This run uses the IHP SG13G2 PDK with a modified .lib file. The gates' delay, capacitance and power values were changed, so the results differ from those of the original IHP SG13G2. The other PDK files (.lef, .gds, wire RC) are unchanged.

**config.mk**
```make
export PLATFORM = ihp-sg13g2
export DESIGN_NAME = seq_shift_add_mult
export DESIGN_NICKNAME = d
export VERILOG_FILES = /design/src/rtl/seq_shift_add_mult.sv
export SDC_FILE = /design/constraint.sdc
export NUM_CORES = 1
export LEC_CHECK = 0
export BUFFER_PORTS_ARGS = -buffer_cell sg13g2_buf_2
export CORE_UTILIZATION = 41
export DETAILED_ROUTE_END_ITERATION = 16
export LIB_FILES = /design/modified/sg13g2_stdcell_typ_1p20V_25C.lib
export SETUP_SLACK_MARGIN = 0.02
export SLEW_MARGIN = 20
export SYNTH_ARGS = -nofsm -noshare
export SYNTH_HDL_FRONTEND = slang
export SYNTH_SLANG_ARGS = --single-unit
```
**constraint.sdc**
```tcl
create_clock -name clk -period 3.5 [get_ports clk]
set_input_delay 0.35 -clock clk [delete_from_list [all_inputs] [get_ports clk]]
set_output_delay 0.35 -clock clk [all_outputs]
set_load 0.03 [all_outputs]
```
**src/rtl/seq_shift_add_mult.sv**
```systemverilog
// Sequential shift-and-add multiplier, one iteration per clock.
// Start/done handshake with optional two's-complement operands.
module seq_shift_add_mult #(
  parameter int WIDTH     = 32,
  parameter bit SIGNED_EN = 1'b1,
  localparam int NW       = $clog2(WIDTH + 1)
) (
  input  logic             clk,
  input  logic             reset,
  input  logic             start,
  input  logic             is_signed,
  input  logic [WIDTH-1:0] multiplicand,
  input  logic [WIDTH-1:0] multiplier,
  output logic             busy,
  output logic             done,
  output logic [2*WIDTH-1:0] product,
  output logic [NW-1:0]    iter_left
);

  typedef enum logic [1:0] {
    IDLE = 2'd0,
    RUN  = 2'd1,
    SIGN = 2'd2,
    DONE = 2'd3
  } state_t;

  state_t             state;
  logic [2*WIDTH-1:0] a;
  logic [2*WIDTH-1:0] b;
  logic [WIDTH-1:0]   q;
  logic [NW-1:0]      n;
  logic               neg;

  logic               sgn;
  logic [WIDTH-1:0]   x_mag;
  logic [WIDTH-1:0]   y_mag;
  logic               neg_in;

  // operand magnitudes and result sign for the load step
  always_comb begin
    sgn    = is_signed & SIGNED_EN;
    x_mag  = multiplicand;
    y_mag  = multiplier;
    if (sgn && multiplicand[WIDTH-1])
      x_mag = -multiplicand;
    if (sgn && multiplier[WIDTH-1])
      y_mag = -multiplier;
    neg_in = sgn & (multiplicand[WIDTH-1] ^ multiplier[WIDTH-1]);
  end

  // merged FSM and datapath; a new op may load from IDLE or DONE
  always_ff @(posedge clk) begin
    if (reset) begin
      state   <= IDLE;
      busy    <= 1'b0;
      done    <= 1'b0;
      product <= '0;
      a       <= '0;
      b       <= '0;
      q       <= '0;
      n       <= '0;
      neg     <= 1'b0;
    end else begin
      unique case (state)
        IDLE, DONE: begin
          done <= 1'b0;
          if (start) begin
            a     <= '0;
            b     <= {{WIDTH{1'b0}}, x_mag};
            q     <= y_mag;
            n     <= NW'(WIDTH);
            neg   <= neg_in;
            busy  <= 1'b1;
            state <= RUN;
          end else begin
            busy  <= 1'b0;
            state <= IDLE;
          end
        end
        RUN: begin
          if (q[0])
            a <= a + b;
          b <= b << 1;
          q <= q >> 1;
          n <= n - NW'(1);
          if (n == NW'(1))
            state <= SIGN;
        end
        SIGN: begin
          product <= neg ? -a : a;
          done    <= 1'b1;
          state   <= DONE;
        end
        default: state <= IDLE;
      endcase
    end
  end

  assign iter_left = n;

endmodule

```
**ihp-sg13g2_excerpts/config.mk**
```make
# From ihp-sg13g2/config.mk (excerpt)
# The design's config.mk overrides what is set with ?=.
export DONT_USE_CELLS += \
sg13g2_lgcp_1 \
sg13g2_sighold \
sg13g2_slgcp_1 \
sg13g2_dfrbp_2
export IO_PLACER_V ?= Metal2
export IO_PLACER_H ?= Metal3
export MIN_ROUTING_LAYER    ?= Metal2
export MAX_ROUTING_LAYER    ?= Metal5
```
**ihp-sg13g2_excerpts/tech.lef**
```lef
# From ihp-sg13g2/lef/sg13g2_tech.lef (excerpt)
LAYER Metal1
  TYPE ROUTING ;
  DIRECTION HORIZONTAL ;
  PITCH 0.42 ;
  WIDTH 0.16 ;
END Metal1
LAYER Metal2
  TYPE ROUTING ;
  DIRECTION VERTICAL ;
  PITCH 0.48 ;
  WIDTH 0.20 ;
END Metal2
LAYER Metal3
  TYPE ROUTING ;
  DIRECTION HORIZONTAL ;
  PITCH 0.42 ;
  WIDTH 0.20 ;
END Metal3
LAYER Metal4
  TYPE ROUTING ;
  DIRECTION VERTICAL ;
  PITCH 0.48 ;
  WIDTH 0.20 ;
END Metal4
LAYER Metal5
  TYPE ROUTING ;
  DIRECTION HORIZONTAL ;
  PITCH 0.42 ;
  WIDTH 0.20 ;
END Metal5
# From ihp-sg13g2/lef/sg13g2_stdcell.lef (excerpt)
SITE CoreSite
  CLASS CORE ;
  SIZE 0.48 BY 3.78 ;
END CoreSite
```
**ihp-sg13g2_excerpts/setRC.tcl**
```tcl
# From ihp-sg13g2/setRC.tcl (excerpt)
# kohm/um and pF/um, for estimates until the routed wires are extracted.
set_layer_rc -layer Metal2 -resistance 2.53519E-03 -capacitance 1.69121E-04
set_layer_rc -layer Metal3 -resistance 1.54329E-03 -capacitance 1.82832E-04
set_layer_rc -layer Metal4 -resistance 6.31424E-04 -capacitance 1.66454E-04
set_layer_rc -layer Metal5 -resistance 6.84051E-04 -capacitance 8.57431E-05
set_wire_rc -signal -resistance 2.07259E-03 -capacitance 1.73072E-04
set_wire_rc -clock -resistance 2.48603E-03 -capacitance 1.44812E-04
```
**ihp-sg13g2_excerpts/modified/cells.lib**
```liberty
/* Modified .lib (not the original IHP SG13G2 values) */
/* Excerpt of the modified library that the flow read. Cells: for some kinds of gate, the type with
   the most instances after synthesis of run 1. Some cells of the worst setup path after layout of
   run 1 are included. Delay tables are given for some arcs of that path, cut to the rows and
   columns near its slews and loads. Of an arc's conditions, only those that set its delay on the
   path are kept. The other tables are samples, cut to their first index points. Everything else is
   left out. */
/* /design/modified/sg13g2_stdcell_typ_1p20V_25C.lib (modified) */
library (sg13g2_stdcell_typ_1p20V_25C) {
  delay_model : table_lookup;
  capacitive_load_unit (1,pf);
  leakage_power_unit : "1pW";
  time_unit : "1ns";
  voltage_unit : "1V";
  nom_voltage : 1.2;
  power_lut_template (POWER_7x7ds1) {
    variable_1 : input_transition_time;
    variable_2 : total_output_net_capacitance;
  }
  lu_table_template (TIMING_DELAY_7x7ds1) {
    variable_1 : input_net_transition;
    variable_2 : total_output_net_capacitance;
  }
  power_lut_template (passive_POWER_7x1ds1) {
    variable_1 : input_transition_time;
  }
  cell (sg13g2_a21oi_1) {
    area : 9.072;
    cell_leakage_power : 74.41;
    pin (Y) {
      direction : "output";
      function : "!((A1*A2)+B1)";
      timing () {
        related_pin : "A2";
        timing_sense : negative_unate;
        timing_type : combinational;
        cell_rise (TIMING_DELAY_7x7ds1) {
          index_1 ("0.0186, 0.0966");
          index_2 ("0.001, 0.0234, 0.039");
          values ( \
            "0.0434069, 0.147296, 0.21867", \
            "0.0656684, 0.173513, 0.244999" \
          );
        }
      }
    }
    pin (A1) {
      direction : "input";
      capacitance : 0.00229058;
    }
    pin (A2) {
      direction : "input";
      capacitance : 0.00231761;
    }
    pin (B1) {
      direction : "input";
      capacitance : 0.0021875;
    }
  }
  cell (sg13g2_and2_1) {
    area : 9.072;
    cell_leakage_power : 141.738;
    pin (X) {
      direction : "output";
      function : "(A*B)";
      timing () {
        related_pin : "A";
        timing_sense : positive_unate;
        timing_type : combinational;
        cell_rise (TIMING_DELAY_7x7ds1) {
          index_1 ("0.0186, 0.0966");
          index_2 ("0.001, 0.0234, 0.039");
          values ( \
            "0.0338117, 0.0688918, 0.0911804", \
            "0.0502285, 0.085805, 0.108055" \
          );
        }
      }
    }
    pin (A) {
      direction : "input";
      capacitance : 0.00246628;
    }
    pin (B) {
      direction : "input";
      capacitance : 0.00246004;
    }
  }
  cell (sg13g2_buf_1) {
    area : 7.2576;
    cell_leakage_power : 123.555;
    pin (X) {
      direction : "output";
      function : "A";
      timing () {
        related_pin : "A";
        timing_sense : positive_unate;
        timing_type : combinational;
        cell_rise (TIMING_DELAY_7x7ds1) {
          index_1 ("0.0186, 0.0966");
          index_2 ("0.0234, 0.039");
          values ( \
            "0.0680358, 0.0937457", \
            "0.0880445, 0.113796" \
          );
        }
      }
      internal_power () {
        related_pin : "A";
        rise_power (POWER_7x7ds1) {
          index_1 ("0.0186, 0.0966");
          index_2 ("0.001, 0.0234");
          values ( \
            "0.00302864, 0.00324594", \
            "0.00288482, 0.00306293" \
          );
        }
      }
    }
    pin (A) {
      direction : "input";
      capacitance : 0.0024671;
    }
  }
  cell (sg13g2_dfrbpq_1) {
    area : 48.9888;
    cell_leakage_power : 495.201;
    pin (Q) {
      direction : "output";
      function : "IQ";
      timing () {
        related_pin : "CLK";
        timing_sense : non_unate;
        timing_type : rising_edge;
        cell_rise (TIMING_DELAY_7x7ds1) {
          index_1 ("0.0186, 0.0966");
          index_2 ("0.001, 0.0234");
          values ( \
            "0.114108, 0.161736", \
            "0.141535, 0.189582" \
          );
        }
      }
    }
    pin (CLK) {
      direction : "input";
      capacitance : 0.00249271;
      internal_power () {
        rise_power (passive_POWER_7x1ds1) {
          index_1 ("0.0186, 0.0966, 0.174");
          values ( \
            "0.00695948, 0.00671611, 0.00673275" \
          );
        }
      }
    }
    pin (D) {
      direction : "input";
      capacitance : 0.00127766;
    }
    pin (RESET_B) {
      direction : "input";
      capacitance : 0.00457799;
    }
    ff (IQ,IQN) {
      clear : "RESET_B'";
      clocked_on : "CLK";
      next_state : "D";
    }
  }
  cell (sg13g2_inv_1) {
    area : 5.4432;
    cell_leakage_power : 60.4831;
    pin (Y) {
      direction : "output";
      function : "!(A)";
      timing () {
        related_pin : "A";
        timing_sense : negative_unate;
        timing_type : combinational;
        cell_rise (TIMING_DELAY_7x7ds1) {
          index_1 ("0.0186, 0.0966");
          index_2 ("0.001, 0.0234");
          values ( \
            "0.0125445, 0.0517871", \
            "0.0242984, 0.0777012" \
          );
        }
      }
    }
    pin (A) {
      direction : "input";
      capacitance : 0.00278143;
    }
  }
  cell (sg13g2_mux2_1) {
    area : 18.144;
    cell_leakage_power : 160.12;
    pin (X) {
      direction : "output";
      function : "(!S*A0)+(S*A1)";
      timing () {
        related_pin : "S";
        timing_sense : negative_unate;
        timing_type : combinational;
        when : "(A0 * !A1)";
        cell_fall (TIMING_DELAY_7x7ds1) {
          index_1 ("0.0186, 0.0966, 0.174");
          index_2 ("0.001, 0.0234, 0.039");
          values ( \
            "0.103955, 0.153513, 0.180608", \
            "0.128994, 0.178498, 0.205684", \
            "0.14495, 0.194365, 0.221663" \
          );
        }
      }
    }
    pin (A0) {
      direction : "input";
      capacitance : 0.00219663;
    }
    pin (A1) {
      direction : "input";
      capacitance : 0.00227884;
    }
    pin (S) {
      direction : "input";
      capacitance : 0.00398974;
    }
  }
  cell (sg13g2_nand2_1) {
    area : 7.2576;
    cell_leakage_power : 72.3086;
    pin (Y) {
      direction : "output";
      function : "!(A*B)";
    }
    pin (A) {
      direction : "input";
      capacitance : 0.00256848;
    }
    pin (B) {
      direction : "input";
      capacitance : 0.00265053;
    }
  }
  cell (sg13g2_nand3b_1) {
    area : 12.7008;
    pin (Y) {
      direction : "output";
      function : "!(!A_N*B*C)";
      timing () {
        related_pin : "A_N";
        timing_sense : positive_unate;
        timing_type : combinational;
        cell_fall (TIMING_DELAY_7x7ds1) {
          index_1 ("0.0186, 0.0966");
          index_2 ("0.0234, 0.039, 0.0648");
          values ( \
            "0.109169, 0.156763, 0.235366", \
            "0.125275, 0.173005, 0.251742" \
          );
        }
      }
    }
    pin (A_N) {
      direction : "input";
      capacitance : 0.00197808;
    }
    pin (B) {
      direction : "input";
      capacitance : 0.00264605;
    }
    pin (C) {
      direction : "input";
      capacitance : 0.00266096;
    }
  }
  cell (sg13g2_nor2_1) {
    area : 7.2576;
    cell_leakage_power : 93.7036;
    pin (Y) {
      direction : "output";
      function : "!(A+B)";
      internal_power () {
        related_pin : "B";
        rise_power (POWER_7x7ds1) {
          index_1 ("0.0186, 0.0966");
          index_2 ("0.001, 0.0234");
          values ( \
            "0.00126675, 0.00150368", \
            "0.00121944, 0.00136004" \
          );
        }
      }
    }
    pin (A) {
      direction : "input";
      capacitance : 0.0026758;
    }
    pin (B) {
      direction : "input";
      capacitance : 0.00256877;
    }
  }
  cell (sg13g2_nor3_1) {
    area : 9.072;
    pin (Y) {
      direction : "output";
      function : "!(A+B+C)";
      timing () {
        related_pin : "A";
        timing_sense : negative_unate;
        timing_type : combinational;
        cell_rise (TIMING_DELAY_7x7ds1) {
          index_1 ("0.0186, 0.0966, 0.174");
          index_2 ("0.001, 0.0234");
          values ( \
            "0.0598779, 0.21497", \
            "0.0798252, 0.236328", \
            "0.0919394, 0.253253" \
          );
        }
      }
    }
    pin (A) {
      direction : "input";
      capacitance : 0.00264966;
    }
    pin (B) {
      direction : "input";
      capacitance : 0.00265959;
    }
    pin (C) {
      direction : "input";
      capacitance : 0.00255091;
    }
  }
  cell (sg13g2_o21ai_1) {
    area : 9.072;
    cell_leakage_power : 141.837;
    pin (Y) {
      direction : "output";
      function : "!((A1+A2)*B1)";
      timing () {
        related_pin : "A2";
        timing_sense : negative_unate;
        timing_type : combinational;
        cell_fall (TIMING_DELAY_7x7ds1) {
          index_1 ("0.0186, 0.0966, 0.174");
          index_2 ("0.001, 0.0234");
          values ( \
            "0.0279189, 0.0949078", \
            "0.0444216, 0.119806", \
            "0.0534426, 0.140333" \
          );
        }
      }
    }
    pin (A1) {
      direction : "input";
      capacitance : 0.00354013;
    }
    pin (A2) {
      direction : "input";
      capacitance : 0.00350763;
    }
    pin (B1) {
      direction : "input";
      capacitance : 0.00337011;
    }
  }
  cell (sg13g2_or2_1) {
    area : 9.072;
    cell_leakage_power : 73.5328;
    pin (X) {
      direction : "output";
      function : "(A+B)";
    }
    pin (A) {
      direction : "input";
      capacitance : 0.00224656;
    }
    pin (B) {
      direction : "input";
      capacitance : 0.00209038;
    }
  }
  cell (sg13g2_or4_1) {
    area : 14.5152;
    pin (X) {
      direction : "output";
      function : "(A+B+C+D)";
      timing () {
        related_pin : "D";
        timing_sense : positive_unate;
        timing_type : combinational;
        cell_fall (TIMING_DELAY_7x7ds1) {
          index_1 ("0.0186, 0.0966");
          index_2 ("0.001, 0.0234");
          values ( \
            "0.105538, 0.170579", \
            "0.124932, 0.190239" \
          );
        }
      }
    }
    pin (A) {
      direction : "input";
      capacitance : 0.00235494;
    }
    pin (B) {
      direction : "input";
      capacitance : 0.00227241;
    }
    pin (C) {
      direction : "input";
      capacitance : 0.00224259;
    }
    pin (D) {
      direction : "input";
      capacitance : 0.00216788;
    }
  }
  cell (sg13g2_tiehi) {
    area : 7.2576;
    cell_leakage_power : 51.0982;
    pin (L_HI) {
      direction : "output";
      function : "1";
    }
  }
  cell (sg13g2_xnor2_1) {
    area : 14.5152;
    cell_leakage_power : 122.703;
    pin (Y) {
      direction : "output";
      function : "!(A^B)";
    }
    pin (A) {
      direction : "input";
      capacitance : 0.00444121;
    }
    pin (B) {
      direction : "input";
      capacitance : 0.00401976;
    }
  }
  cell (sg13g2_xor2_1) {
    area : 14.5152;
    pin (X) {
      direction : "output";
      function : "(A^B)";
      timing () {
        related_pin : "B";
        timing_sense : non_unate;
        timing_type : combinational;
        cell_rise (TIMING_DELAY_7x7ds1) {
          index_1 ("0.0186, 0.0966");
          index_2 ("0.001, 0.0234");
          values ( \
            "0.0433304, 0.157481", \
            "0.0659691, 0.185156" \
          );
        }
      }
    }
    pin (A) {
      direction : "input";
      capacitance : 0.00453876;
    }
    pin (B) {
      direction : "input";
      capacitance : 0.00405713;
    }
  }
}
```
The following results are with the modified .lib, not the original.
# == Word level (Yosys, flattened, before mapping) ==
# Index checks and enable logic that the tools add are counted.
# word_totals
ff_bits,235
input_bits,68
out_inout_bits,72
# op_classes
add_sub_neg,5
n_eq_ne,7
muxes,17
bitwise,2
reduce_logical,9
# ops
cell,n
64-bit two-way mux,4
64-bit one-hot mux with 2 select lines,2
32-bit two-way mux,3
64-bit adder,1
32-bit negator,2
64-bit negator,1
32-bit one-hot mux with 2 select lines,1
6-bit one-hot mux with 2 select lines,1
"6-bit by 1-bit == test with 1-bit output, second input constant",1
6-bit two-way mux,1
"2-bit != test, second input constant",3
2-bit one-hot mux with 3 select lines,1
"6-bit by 1-bit subtractor with 6-bit output, second input constant",1
"2-bit == test, second input constant",2
2-bit AND reduction,2
2-bit nonzero test,2
3-bit AND reduction,1
"2-bit by 1-bit == test with 1-bit output, second input constant",1
1-bit logical AND,2
2-bit zero test,1
1-bit two-way mux,2
2-bit two-way mux,1
1-bit one-hot mux with 2 select lines,1
2-bit OR reduction,1
other kinds (2),2

# == Depth between registers and ports, before layout ==
# Gate-level depths: netlist of run 1.
# depth
depth_word,4
mapped_depth,24
mapped_depth_nobuf,16

# == Least setup slack after synthesis of run 1 ==
# OpenSTA, ideal clock, no wires.
# synth_path
kind,reg-to-reg
startpoint,register a[0]
endpoint,register product[63]
arrival_time_ns,1.714
required_ns,3.413
path_slack_ns,1.699
stages_incl_launch_ff,24
path_buffers,8
cell_sequence,dfrbpq_1 > buf_8 > or4_1 > buf_2 > nor4_2 > nand3b_1 > buf_4 > or4_1 > buf_2 > or3_1 > buf_4 > or4_1 > buf_4 > or3_1 > buf_4 > nand3b_1 > or2_1 > buf_2 > nor3_2 > nand2b_2 > or3_1 > o21ai_1 > xor2_1 > o21ai_1
# synth_between
elab_chain_cells,2
# synth_rtl
element,line_no,text
"start, declared",28,logic [2*WIDTH-1:0] a;
"start signal, assigned",82,a <= a + b;
64-bit negator,90,product <= neg ? -a : a;
64-bit two-way mux,90,
"end signal, assigned",90,
"end, declared",16,"output logic [2*WIDTH-1:0] product,"
# Every way passes these cells.
# A chain may end at the register's enable or synchronous reset.

# == Final worst setup path of run 1 ==
# layout_path
startpoint,register a[0]
endpoint,register a[63]
# layout_between
elab_chain_cells,3
# layout_rtl
element,line_no,text
64-bit adder,82,
64-bit two-way mux,81,if (q[0])
64-bit one-hot mux with 2 select lines,64,unique case (state)
# Every way passes these cells. The select of a mux whose other input is x is not followed.

# == The excerpt's cells in the synthesized netlist of run 1 ==
# synth_cell_usage
cell,n,total_area_um2
buf_1,254,1843.4
nor2_1,253,1836.2
dfrbpq_1,235,11512.4
nand2_1,210,1524.1
o21ai_1,194,1760.0
a21oi_1,179,1623.9
xnor2_1,125,1814.4
xor2_1,90,1306.4
nor3_1,72,653.2
or2_1,53,480.8
and2_1,50,453.6
inv_1,35,190.5
nand3b_1,23,292.1
or4_1,19,275.8
mux2_1,6,108.9
tiehi,1,7.3
types not in the excerpt (20),394,4485.9
all cells,2193,30168.7

# == Cell delays on the worst setup path of the routed design of run 1 ==
# Loads are pin plus wire capacitance. Wire resistance can move a delay away from a plain table lookup.
# layout_launch
kind,reg-to-reg
launch_clk_at_ns,0.1752
# layout_arcs
cell,pins,edge_in_out,wire_delay_in_ns,in_slew_ns,fanout,output_load_pF,cell_delay_ns
dfrbpq_1,CLK -> Q,rise -> rise,0.0000,0.0152,3,0.0111,0.1344
buf_1,A -> X,rise -> rise,0.0001,0.0397,7,0.0289,0.0823
a22oi_1,A1 -> Y,rise -> fall,0.0003,0.0729,2,0.0082,0.0784
o21ai_1,A2 -> Y,fall -> rise,0.0001,0.0630,5,0.0171,0.1358
a21oi_1,A1 -> Y,rise -> fall,0.0002,0.1410,2,0.0087,0.0946
a221oi_1,A2 -> Y,fall -> rise,0.0001,0.0677,3,0.0119,0.1857
nor4_1,A -> Y,rise -> fall,0.0001,0.1647,2,0.0060,0.0788
nand3b_1,A_N -> Y,fall -> fall,0.0000,0.0512,5,0.0351,0.1511
nor3_1,A -> Y,fall -> rise,0.0009,0.1561,3,0.0207,0.2299
o21ai_1,A1 -> Y,rise -> fall,0.0004,0.2252,1,0.0053,0.0860
a21oi_2,A2 -> Y,fall -> rise,0.0000,0.0516,4,0.0188,0.0915
o21ai_1,A2 -> Y,rise -> fall,0.0003,0.0814,2,0.0082,0.0649
or4_1,D -> X,fall -> fall,0.0001,0.0466,2,0.0058,0.1264
a21oi_1,A1 -> Y,fall -> rise,0.0000,0.0371,2,0.0100,0.0841
o21ai_1,A2 -> Y,rise -> fall,0.0001,0.0840,1,0.0088,0.0676
xor2_1,B -> X,fall -> rise,0.0001,0.0520,1,0.0060,0.0789
mux2_1,S -> X,rise -> fall,0.0001,0.0656,1,0.0038,0.1253
a21oi_1,A2 -> Y,fall -> rise,0.0000,0.0276,1,0.0018,0.0495
# layout_path_end
arrival_time_ns,2.1233
required_ns,3.5821
path_slack_ns,1.4588

The following results are with the modified .lib, not the original.
==> impl_metrics.py, run 1 <==
metrics = {
    "critical_path": {
        "reg2reg_setup_slack_ns": 1.46,
        "end_kind": "flip-flop",
        "crit_start": "a[0]",
        "r2r_cells": 17,
        "cp-start-kind": "flip-flop",
        "crit_path_end": "a[63]",
        "critPathArrivalTime_ns": 2.12,
        "crit_type": "reg2reg",
        "required_ns": 3.58,
        "r2r-start": "a[0]",
        "crit_fanout": 7,
        "regToRegEndpoint": "a[63]",
    },
    "detailed_routing": {
        "viasPerCell": 6.00,
        "metal3_length_um": 28900,
        "ant_nets": 0,
        "first_pass_iters": 5,
        "wl_metal2_um": 31700,
        "drt_iter0_drc": 849,
        "wl_metal4_um": 1430,
        "drc_errors": 0,
        "wl_um": 62000,
        "vias": 15000,
        "wl_per_cell_um": 24.9,
    },
    "logic_synthesis": {
        "synth.top_cell.area_share_pct": 38.2,
        "synth_most_common_cell": "buf_1",
        "ys_types": 36,
        "syn_area_per_cell_um2": 13.8,
        "synth_common_cells": "buf_1, nor2_1, dfrbpq_1",
        "ys_seq_area_share_pct": 38.2,
        "ys_ff_latch": 235,
        "netlist_area_um2": 30200,
        "ys_top_cells_by_area": "dfrbpq_1, buf_1, nor2_1",
        "synthCells": 2193,
        "synth_warnings": 1,
        "synth_ff_type": "dfrbpq_1",
        "synth.largest_area_cell": "dfrbpq_1",
    },
    "layout": {
        "fin_nets": 2562,
        "drive_gt1_share_pct": 7.90,
        "area_delta_synth_final_pct": 12.2,
        "antenna_cells": 0,
        "final_util_pct": 46.6,
    },
    "timing": {
        "fmax_ghz": 0.490,
        "finalCritPeriodShare_pct": 58.3,
        "skew_ns": 0.0118,
        "tns_ns": 0,
        "setup_viol": 0,
        "rsz0062_at_grt": "no",
        "worst_slew_pin_slew_ns": 0.337,
        "hold_viol": 0,
        "whs_ns": 0.187,
        "drv_fanout": 0,
        "timing.final.crit_period_ns": 2.04,
        "report.final.slew_viol_count": 0,
        "slew_headroom_pct": 86.6,
        "setup_ws_ns": 1.46,
    },
    "placed_design": {
        "io_buffer_count": 139,
        "place_congestion": 0.523,
        "place_hpwl_um": 49900,
        "place_ws_ns": 1.47,
    },
    "global_routing": {
        "grt_max_degree": 9,
        "grt_pass1_vias": 15100,
        "grt-ovfl-total": 0,
        "antenna_found_initial": 0,
        "track_usage_pct": 8.54,
        "grt_pass1_wl_um": 97100,
    },
    "flow_run": {
        "cap_violations": 0,
    },
    "run_status": {
        "status": "finished clean",
    },
    "floorplan": {
        "io_pins": 140,
        "dieArea_um2": 93800,
        "core_um2": 72700,
        "rows": 71,
        "start_util_pct": 41.5,
        "num_tap_cells": 0,
        "die_w_um": 306,
        "die_h_um": 306,
    },
    "pwr": {
        "switching_share_pct": 26.9,
        "vdd_drop_max_mv": 4.25,
        "p_comb_share_pct": 9.9,
        "p_int_mw": 3.30,
        "power_switching_mw": 1.21,
        "power_density_nw_per_um2": 133,
        "p_leak_nw": 2280,
        "clockPowerShare_pct": 36.7,
        "pwr-share-seq_pct": 53.5,
    },
    "clock_network": {
        "clk_path_buf_depth": 3,
        "cts_hold_buf": 0,
        "cts_root_buf": "buf_8",
        "path_clk_slew_ns": 0.02,
        "numClockSinks": 235,
        "cts_tree": "done",
        "cts.repair.resized": 0,
        "cts_max_level": 3,
        "numCtsBuffers": 39,
        "clock_latency_ns": 0.18,
        "cts_setup_buffers": 0,
    },
    "min_path": {
        "hp-class": "reg2reg",
    },
}
-- stage by stage --
step / area [um^2] / power, mW / std cells
2_1_floorplan: 31900 / 2.72 / 2427
3_3_place_gp: 32200 / 2.85 / 2453
3_5_place_dp: 32200 / 2.86 / 2453
4_1_cts: 33800 / 4.53 / 2495
5_1_grt: 33800 / 4.71 / 2495
6_report: 33800 / 4.51 / 2495
-- metal layers --
layer	global-route usage, %	vias up	share of wire [%]
Metal5	0	-	0
Metal4	0.0771	0	2.3
Metal3	14.6	272	47
Metal2	20.0	6750	51
Metal1	-	7937	-
-- worst min path at each step --
stage                      from          end  slack, ns  cells past startpoint
floorplan                  q[3]         q[2]       0.18                      2
global placement    product[30]  product[30]       0.19                      2
detailed placement  product[33]  product[33]       0.19                      2
CTS                 product[33]  product[33]       0.19                      2
global route        product[61]  product[61]       0.20                      2
finish              product[33]  product[33]       0.19                      2
-- cell usage in the layout (no fill, tap or decap), types with 6 or more instances in the layout --
master	Yosys	final
inv_1	35	35
nand2b_1	39	39
nor4_2	7	7
or4_1	19	19
nor3_1	72	72
tiehi	1	235
nand3b_1	23	23
nor2_1	253	253
mux2_1	6	6
nand4_1	10	10
buf_8	2	9
buf_16	0	32
or2_1	53	53
a21oi_1	179	179
nand3_1	24	24
buf_2	32	139
xor2_1	90	90
o21ai_1	194	194
buf_1	254	182
nor4_1	25	25
a22oi_1	125	125
and3_1	9	9
and2_1	50	50
or3_1	24	24
xnor2_1	125	125
a21o_1	42	42
nand2_1	210	210
nor2b_1	12	12
a221oi_1	23	23
dfrbpq_1	235	235
-- worst max-delay path, stage by stage (launching register included) --
cell      delay [ns]
dfrbpq_1        0.13
buf_1           0.08
a22oi_1         0.08
o21ai_1         0.14
a21oi_1         0.09
a221oi_1        0.19
nor4_1          0.08
nand3b_1        0.15
nor3_1          0.23
o21ai_1         0.09
a21oi_2         0.09
o21ai_1         0.06
or4_1           0.13
a21oi_1         0.08
o21ai_1         0.07
xor2_1          0.08
mux2_1          0.13
a21oi_1         0.05
-- final cells by class --
cell class / count / area, um^2
tie: 235 / 1710
fill: 4408 / 38800
clock buffer: 41 / 1660
inverter: 35 / 191
multi-input combinational: 1627 / 16200
sequential: 235 / 11500
clock inverter: 1 / 10.9
timing repair buffer: 321 / 2580
-- power groups by stage --
| stage | Clock [mW] | Combinational [mW] | Sequential (mW) |
|---|---|---|---|
| final | 1.65 | 0.446 | 2.41 |
| after floorplan | 0 | 0.315 | 2.40 |
| after global placement | 0 | 0.431 | 2.42 |
| after global routing | 1.78 | 0.511 | 2.42 |
| after CTS | 1.68 | 0.443 | 2.41 |
| after detailed placement | 0 | 0.441 | 2.42 |
-- state kept, by name (all words and copies together), names as in the netlist --
signal	flops
product	64
state	2
iter_left	6
b	64
busy	1
done	1
neg	1
q	32
a	64
-- logic make-up (layout without fill, tap and decap cells) --
kind of cell / after synthesis / after routing / share of synthesized area [%]
buffers and inverters: 330 / 398 / 8.20
AOI/OAI and AO/OA: 565 / 565 / 18.7
and+or+nand+nor: 841 / 841 / 24.2
muxes: 6 / 6 / 0.361
DFF: 235 / 235 / 38.2
xor gates and xnor gates: 215 / 215 / 10.3
other: 1 / 235 / 0.0241
No activity file was read; power rests on OpenSTA's default activity.
==> run 2, diff against run 1 <==
==> constraint.sdc (replaced) <==
create_clock -name clk -period 2.1 [get_ports clk]
set_input_delay 0.21 -clock clk [delete_from_list [all_inputs] [get_ports clk]]
set_output_delay 0.21 -clock clk [all_outputs]
set_load 0.03 [all_outputs]
The following results are with the modified .lib, not the original.
==> run 2 against run 1 <==
Non-clock buffer count increased by 12. Critical path depth decreased by 2. Worst setup slack worse by 1.3 ns. Wire length rose by 1.4%. Via count about the same. Fmax is 7.8% higher. Largest cell class unchanged.
==> impl_metrics.py, run 2 (synthesis results as in run 1) <==
metrics = {
    "run_status": {
        "status": "finished clean",
    },
    "layout": {
        "fin_nets": 2574,
        "antenna_cells": 0,
        "largest_registers": "a x64, b x64, product x64",
        "layout_commonest_cell": "nor2_1",
        "area_delta_synth_final_pct": 12.5,
        "drive_gt1_share_pct": 7.86,
        "layout_common_cells": "nor2_1, dfrbpq_1, tiehi",
    },
    "timing": {
        "drv_fanout": 0,
        "skew_ns": 0.00707,
        "worst_slew_pin_slew_ns": 0.350,
        "report.final.slew_viol_count": 0,
        "timing.final.crit_period_ns": 1.89,
        "setup_viol": 0,
        "fmax_ghz": 0.528,
        "tns_ns": 0,
        "hold_viol": 0,
        "rsz0062_at_grt": "no",
        "slew_headroom_pct": 86.0,
        "finalCritPeriodShare_pct": 90.2,
    },
    "min_path": {
        "hp-class": "in2reg",
    },
    "critical_path": {
        "crit_type": "reg2reg",
        "required_ns": 2.18,
        "crit_fanout": 7,
        "crit_chain": "or4_1 > nor4_2 > nand3b_1 > or4_1 > or3_1 > or4_1 > or3_1 > nand3b_1 > or2_1 > nor3_2 > nand2b_2 > or3_1 > o21ai_1 > xor2_1 > o21ai_1",
        "max_stage_delay_ns": 0.19,
        "critPathSlowestCell": "or4_1",
        "cp-start-kind": "flip-flop",
        "crit_buf_inv": 0,
        "critPathArrivalTime_ns": 1.97,
        "crit_family": "simple AND/OR/NAND/NOR gates",
        "end_kind": "flip-flop",
    },
    "global_routing": {
        "antenna_found_initial": 0,
        "grt-ovfl-total": 0,
        "grt_pass1_vias": 15100,
        "track_usage_pct": 8.61,
        "grt_max_degree": 9,
        "grt_pass1_wl_um": 98200,
    },
    "floorplan": {
        "die_h_um": 306,
        "rows": 71,
        "io_pins": 140,
        "dieArea_um2": 93800,
        "die_w_um": 306,
        "core_um2": 72700,
        "start_util_pct": 41.5,
        "num_tap_cells": 0,
    },
    "detailed_routing": {
        "wl_um": 62900,
        "drt_iter0_drc": 802,
        "wl_per_cell_um": 25.1,
        "viasPerCell": 5.97,
        "ant_nets": 0,
        "vias": 15000,
        "first_pass_iters": 5,
        "drc_errors": 0,
    },
    "placed_design": {
        "place_hpwl_um": 50600,
        "io_buffer_count": 139,
        "place_congestion": 0.525,
    },
    "clock_network": {
        "numClockSinks": 235,
        "cts.repair.resized": 0,
        "numCtsBuffers": 39,
        "clk_path_buf_depth": 3,
        "path_clk_slew_ns": 0.01,
        "cts_tree": "done",
        "cts_max_level": 3,
        "cts_setup_buffers": 0,
        "cts_hold_buf": 0,
        "cts_root_buf": "buf_8",
        "clock_latency_ns": 0.17,
    },
    "pwr": {
        "p_leak_nw": 2270,
        "vdd_drop_max_mv": 4.50,
        "pwr-share-seq_pct": 53.5,
        "power_density_nw_per_um2": 221,
        "clockPowerShare_pct": 36.4,
        "p_int_mw": 5.49,
        "power_switching_mw": 2.00,
        "p_comb_share_pct": 10.1,
        "switching_share_pct": 26.7,
        "total_power_mw": 7.50,
    },
    "flow_run": {
        "cap_violations": 0,
    },
}
## run 2: cell types whose count changed in the layout (fill, tap and decap cells not counted)
| cell | previous run | this run |
|---|---|---|
| buf_1 | 182 | 194 |
## run 2: power groups by stage
stage	Clock, mW	Sequential, mW	Combinational, mW
floorplan	0	4.01	0.525
global placement	0	4.03	0.731
CTS	2.79	4.01	0.750
finish	2.72	4.01	0.757
global route	2.94	4.03	0.866
detailed placement	0	4.03	0.747
## run 2: path summary, 6_finish.rpt
path | cells after the start | end | slack, ns | startpoint
setup / recovery | 15 | product[63] | 0.21 | a[2]
hold reg to reg | 2 | product[31] | 0.19 | product[31]
hold / removal | 3 | q[31] | 0.17 | multiplier[31]
setup reg to reg | 15 | product[63] | 0.21 | a[2]
## run 2: cell type report
type | instances | area (um^2)
sequential | 235 | 11500
inverter | 35 | 191
clock buffer | 41 | 1660
timing repair buffer | 333 | 2670
multi-input combinational | 1627 | 16200
tie | 235 | 1710
clock inverter | 1 | 10.9
fill | 4415 | 38700
## run 2: metrics by stage
step / hold WS [ns] / setup slack, ns / utilization (%) / instance area (um^2) / cells
final: 0.167 / 0.206 / 46.7 / 33900 / 2507
after global routing: 0.140 / 0.0287 / 46.7 / 33900 / 2507
after CTS: 0.133 / 0.198 / 46.7 / 33900 / 2504
after detailed placement: 0.187 / 0.196 / 44.4 / 32200 / 2462
after global placement: 0.185 / 0.238 / 44.4 / 32200 / 2462
after floorplan: 0.183 / 0.299 / - / 31900 / 2427
## run 2: worst reg2reg max path: cells and delay by family, from the launching register on
| family | cells | stage delay, ns |
|---|---|---|
| flip-flops | 1 | 0.16 |
| XOR/XNOR | 1 | 0.11 |
| AND/OR/NAND/NOR | 12 | 1.43 |
| AO/OA/AOI/OAI | 2 | 0.11 |
## run 2: metal layers
| metal | up-vias | GRT usage (%) | wire length (um) |
|---|---|---|---|
| Metal1 | 7960 | - | - |
| Metal2 | 6750 | 20.1 | 32100 |
| Metal3 | 259 | 14.7 | 29200 |
| Metal4 | 3 | 0.0816 | 1530 |
| Metal5 | - | 0 | 14 |
==> run 3, diff against run 2 <==
==> constraint.sdc (replaced) <==
create_clock -name clk -period 2.3 [get_ports clk]
set_input_delay 0.23 -clock clk [delete_from_list [all_inputs] [get_ports clk]]
set_output_delay 0.23 -clock clk [all_outputs]
set_load 0.03 [all_outputs]
The following results are with the modified .lib, not the original.
==> run 3 against run 2 <==
Via count hardly changed. Final cell count is 0.24% lower. Count of clock-buffer cells in the layout stayed put.
==> impl_metrics.py, run 3 (synthesis results as in run 1) <==
metrics = {
    "timing": {
        "setup_ws_ns": 0.355,
        "hold_viol": 0,
        "finalCritPeriodShare_pct": 84.6,
        "fmax_ghz": 0.514,
        "drv_fanout": 0,
        "slew_headroom_pct": 87.4,
        "skew_ns": 0.00718,
        "whs_ns": 0.185,
        "worst_slew_pin_slew_ns": 0.316,
        "rsz0062_at_grt": "no",
        "setup_viol": 0,
        "report.final.slew_viol_count": 0,
        "tns_ns": 0,
        "timing.final.crit_period_ns": 1.95,
    },
    "detailed_routing": {
        "wl_per_cell_um": 25.0,
        "vias": 15000,
        "wl_um": 62400,
        "wl_metal2_um": 32000,
        "ant_nets": 0,
        "drc_errors": 0,
        "viasPerCell": 5.99,
        "first_pass_iters": 5,
        "drt_iter0_drc": 822,
        "routed.top_layer": "Metal4",
        "wl_metal4_um": 1150,
        "metal3_length_um": 29300,
    },
    "global_routing": {
        "antenna_found_initial": 0,
        "grt_max_degree": 9,
        "track_usage_pct": 8.56,
        "grt-ovfl-total": 0,
        "grt_pass1_vias": 15100,
        "grt_pass1_wl_um": 97500,
    },
    "clock_network": {
        "cts_root_buf": "buf_8",
        "cts_tree": "done",
        "clk_path_buf_depth": 3,
        "numClockSinks": 235,
        "path_clk_slew_ns": 0.01,
        "cts_hold_buf": 0,
        "cts_setup_buffers": 0,
        "cts_max_level": 3,
        "numCtsBuffers": 39,
        "cts.repair.resized": 0,
        "clock_latency_ns": 0.17,
    },
    "pwr": {
        "p_leak_nw": 2270,
        "pwr-share-seq_pct": 53.5,
        "switching_share_pct": 26.8,
        "vdd_drop_max_mv": 3.38,
        "power_switching_mw": 1.84,
        "p_int_mw": 5.02,
        "p_comb_share_pct": 10.0,
        "power_density_nw_per_um2": 202,
        "clockPowerShare_pct": 36.5,
    },
    "layout": {
        "antenna_cells": 0,
        "design_area_um2": 33900,
        "fin_nets": 2568,
        "drive_gt1_share_pct": 7.88,
        "fill_cells": 4478,
        "layout_commonest_cell": "nor2_1",
        "layout_common_cells": "nor2_1, dfrbpq_1, tiehi",
        "area_delta_synth_final_pct": 12.3,
        "largest_registers": "a x64, b x64, product x64",
    },
    "critical_path": {
        "crit_path_end": "product[63]",
        "crit_type": "reg2reg",
        "critPathSlowestCell": "or4_1",
        "required_ns": 2.38,
        "cp_num_cells": 15,
        "crit_fanout": 7,
        "crit_buf_inv": 0,
        "max_stage_delay_ns": 0.22,
        "reg2reg_setup_slack_ns": 0.35,
        "crit_family": "simple AND/OR/NAND/NOR gates",
        "crit_start": "a[2]",
        "cp-start-kind": "flip-flop",
        "regToRegEndpoint": "product[63]",
        "end_kind": "flip-flop",
        "crit_chain": "or4_1 > nor4_2 > nand3b_1 > or4_1 > or3_1 > or4_1 > or3_1 > nand3b_1 > or2_1 > nor3_2 > nand2b_2 > or3_1 > o21ai_1 > xor2_1 > o21ai_1",
        "r2r_cells": 15,
        "critPathArrivalTime_ns": 2.03,
        "r2r-start": "a[2]",
    },
    "floorplan": {
        "start_util_pct": 41.5,
        "num_tap_cells": 0,
        "io_pins": 140,
        "dieArea_um2": 93800,
        "die_h_um": 306,
        "core_um2": 72700,
        "die_w_um": 306,
        "rows": 71,
    },
    "placed_design": {
        "io_buffer_count": 139,
        "place_ws_ns": 0.355,
        "place_congestion": 0.526,
        "place_hpwl_um": 50200,
        "placed_cell_area_um2": 32200,
    },
    "run_status": {
        "status": "finished clean",
    },
    "flow_run": {
        "cap_violations": 0,
    },
    "min_path": {
        "hp-class": "in2reg",
    },
}
==> run 3: changes by cell type in the layout (fill, tap and decap cells not counted), sizes merged <==
cell / before / now
buf: 374 / 368
==> run 3: worst min-delay path by stage <==
stage	from	end	slack [ns]	cells past startpoint
3_5_place_dp	product[32]	product[32]	0.19	2
6_report	multiplier[31]	q[31]	0.18	3
4_1_cts	multiplier[31]	q[31]	0.16	3
2_1_floorplan	q[3]	q[2]	0.18	2
5_1_grt	multiplier[31]	q[31]	0.17	3
3_3_place_gp	product[30]	product[30]	0.18	2
==> run 3: per-stage QoR <==
stage	instances	total power, mW	utilization [%]
final	2501	6.86	46.6
after global routing	2501	7.16	46.6
after global placement	2459	4.34	44.3
after floorplan	2427	4.14	-
after detailed placement	2459	4.36	44.3
after CTS	2501	6.89	46.6
==> run 3: per-layer routing <==
| metal | vias up | global-route usage (%) |
|---|---|---|
| Metal1 | 7950 | - |
| Metal2 | 6799 | 20.1 |
| Metal3 | 225 | 14.6 |
| Metal5 | - | 0 |
| Metal4 | 0 | 0.0317 |
==> run 3: power groups by stage <==
stage | sequential (mW) | clock [mW] | combinational (mW)
floorplan | 3.66 | 0 | 0.479
global placement | 3.68 | 0 | 0.664
detailed placement | 3.68 | 0 | 0.678
CTS | 3.67 | 2.54 | 0.681
global route | 3.68 | 2.69 | 0.787
finish | 3.67 | 2.50 | 0.685
==> run 3: tightest hold or removal path, cell delays in order <==
cell and delay, ns:
buf_2 0.04, nand3_1 0.02, a21oi_1 0.03
==> run 3: cell type report <==
cell class                 instances  area (um^2)  area share, %
clock inverter                     1         10.9         0.0321
tie                              235         1710           5.03
inverter                          35          191          0.562
timing repair buffer             327         2630           7.75
multi-input combinational       1627        16200           47.7
sequential                       235        11500           34.0
clock buffer                      41         1660           4.91
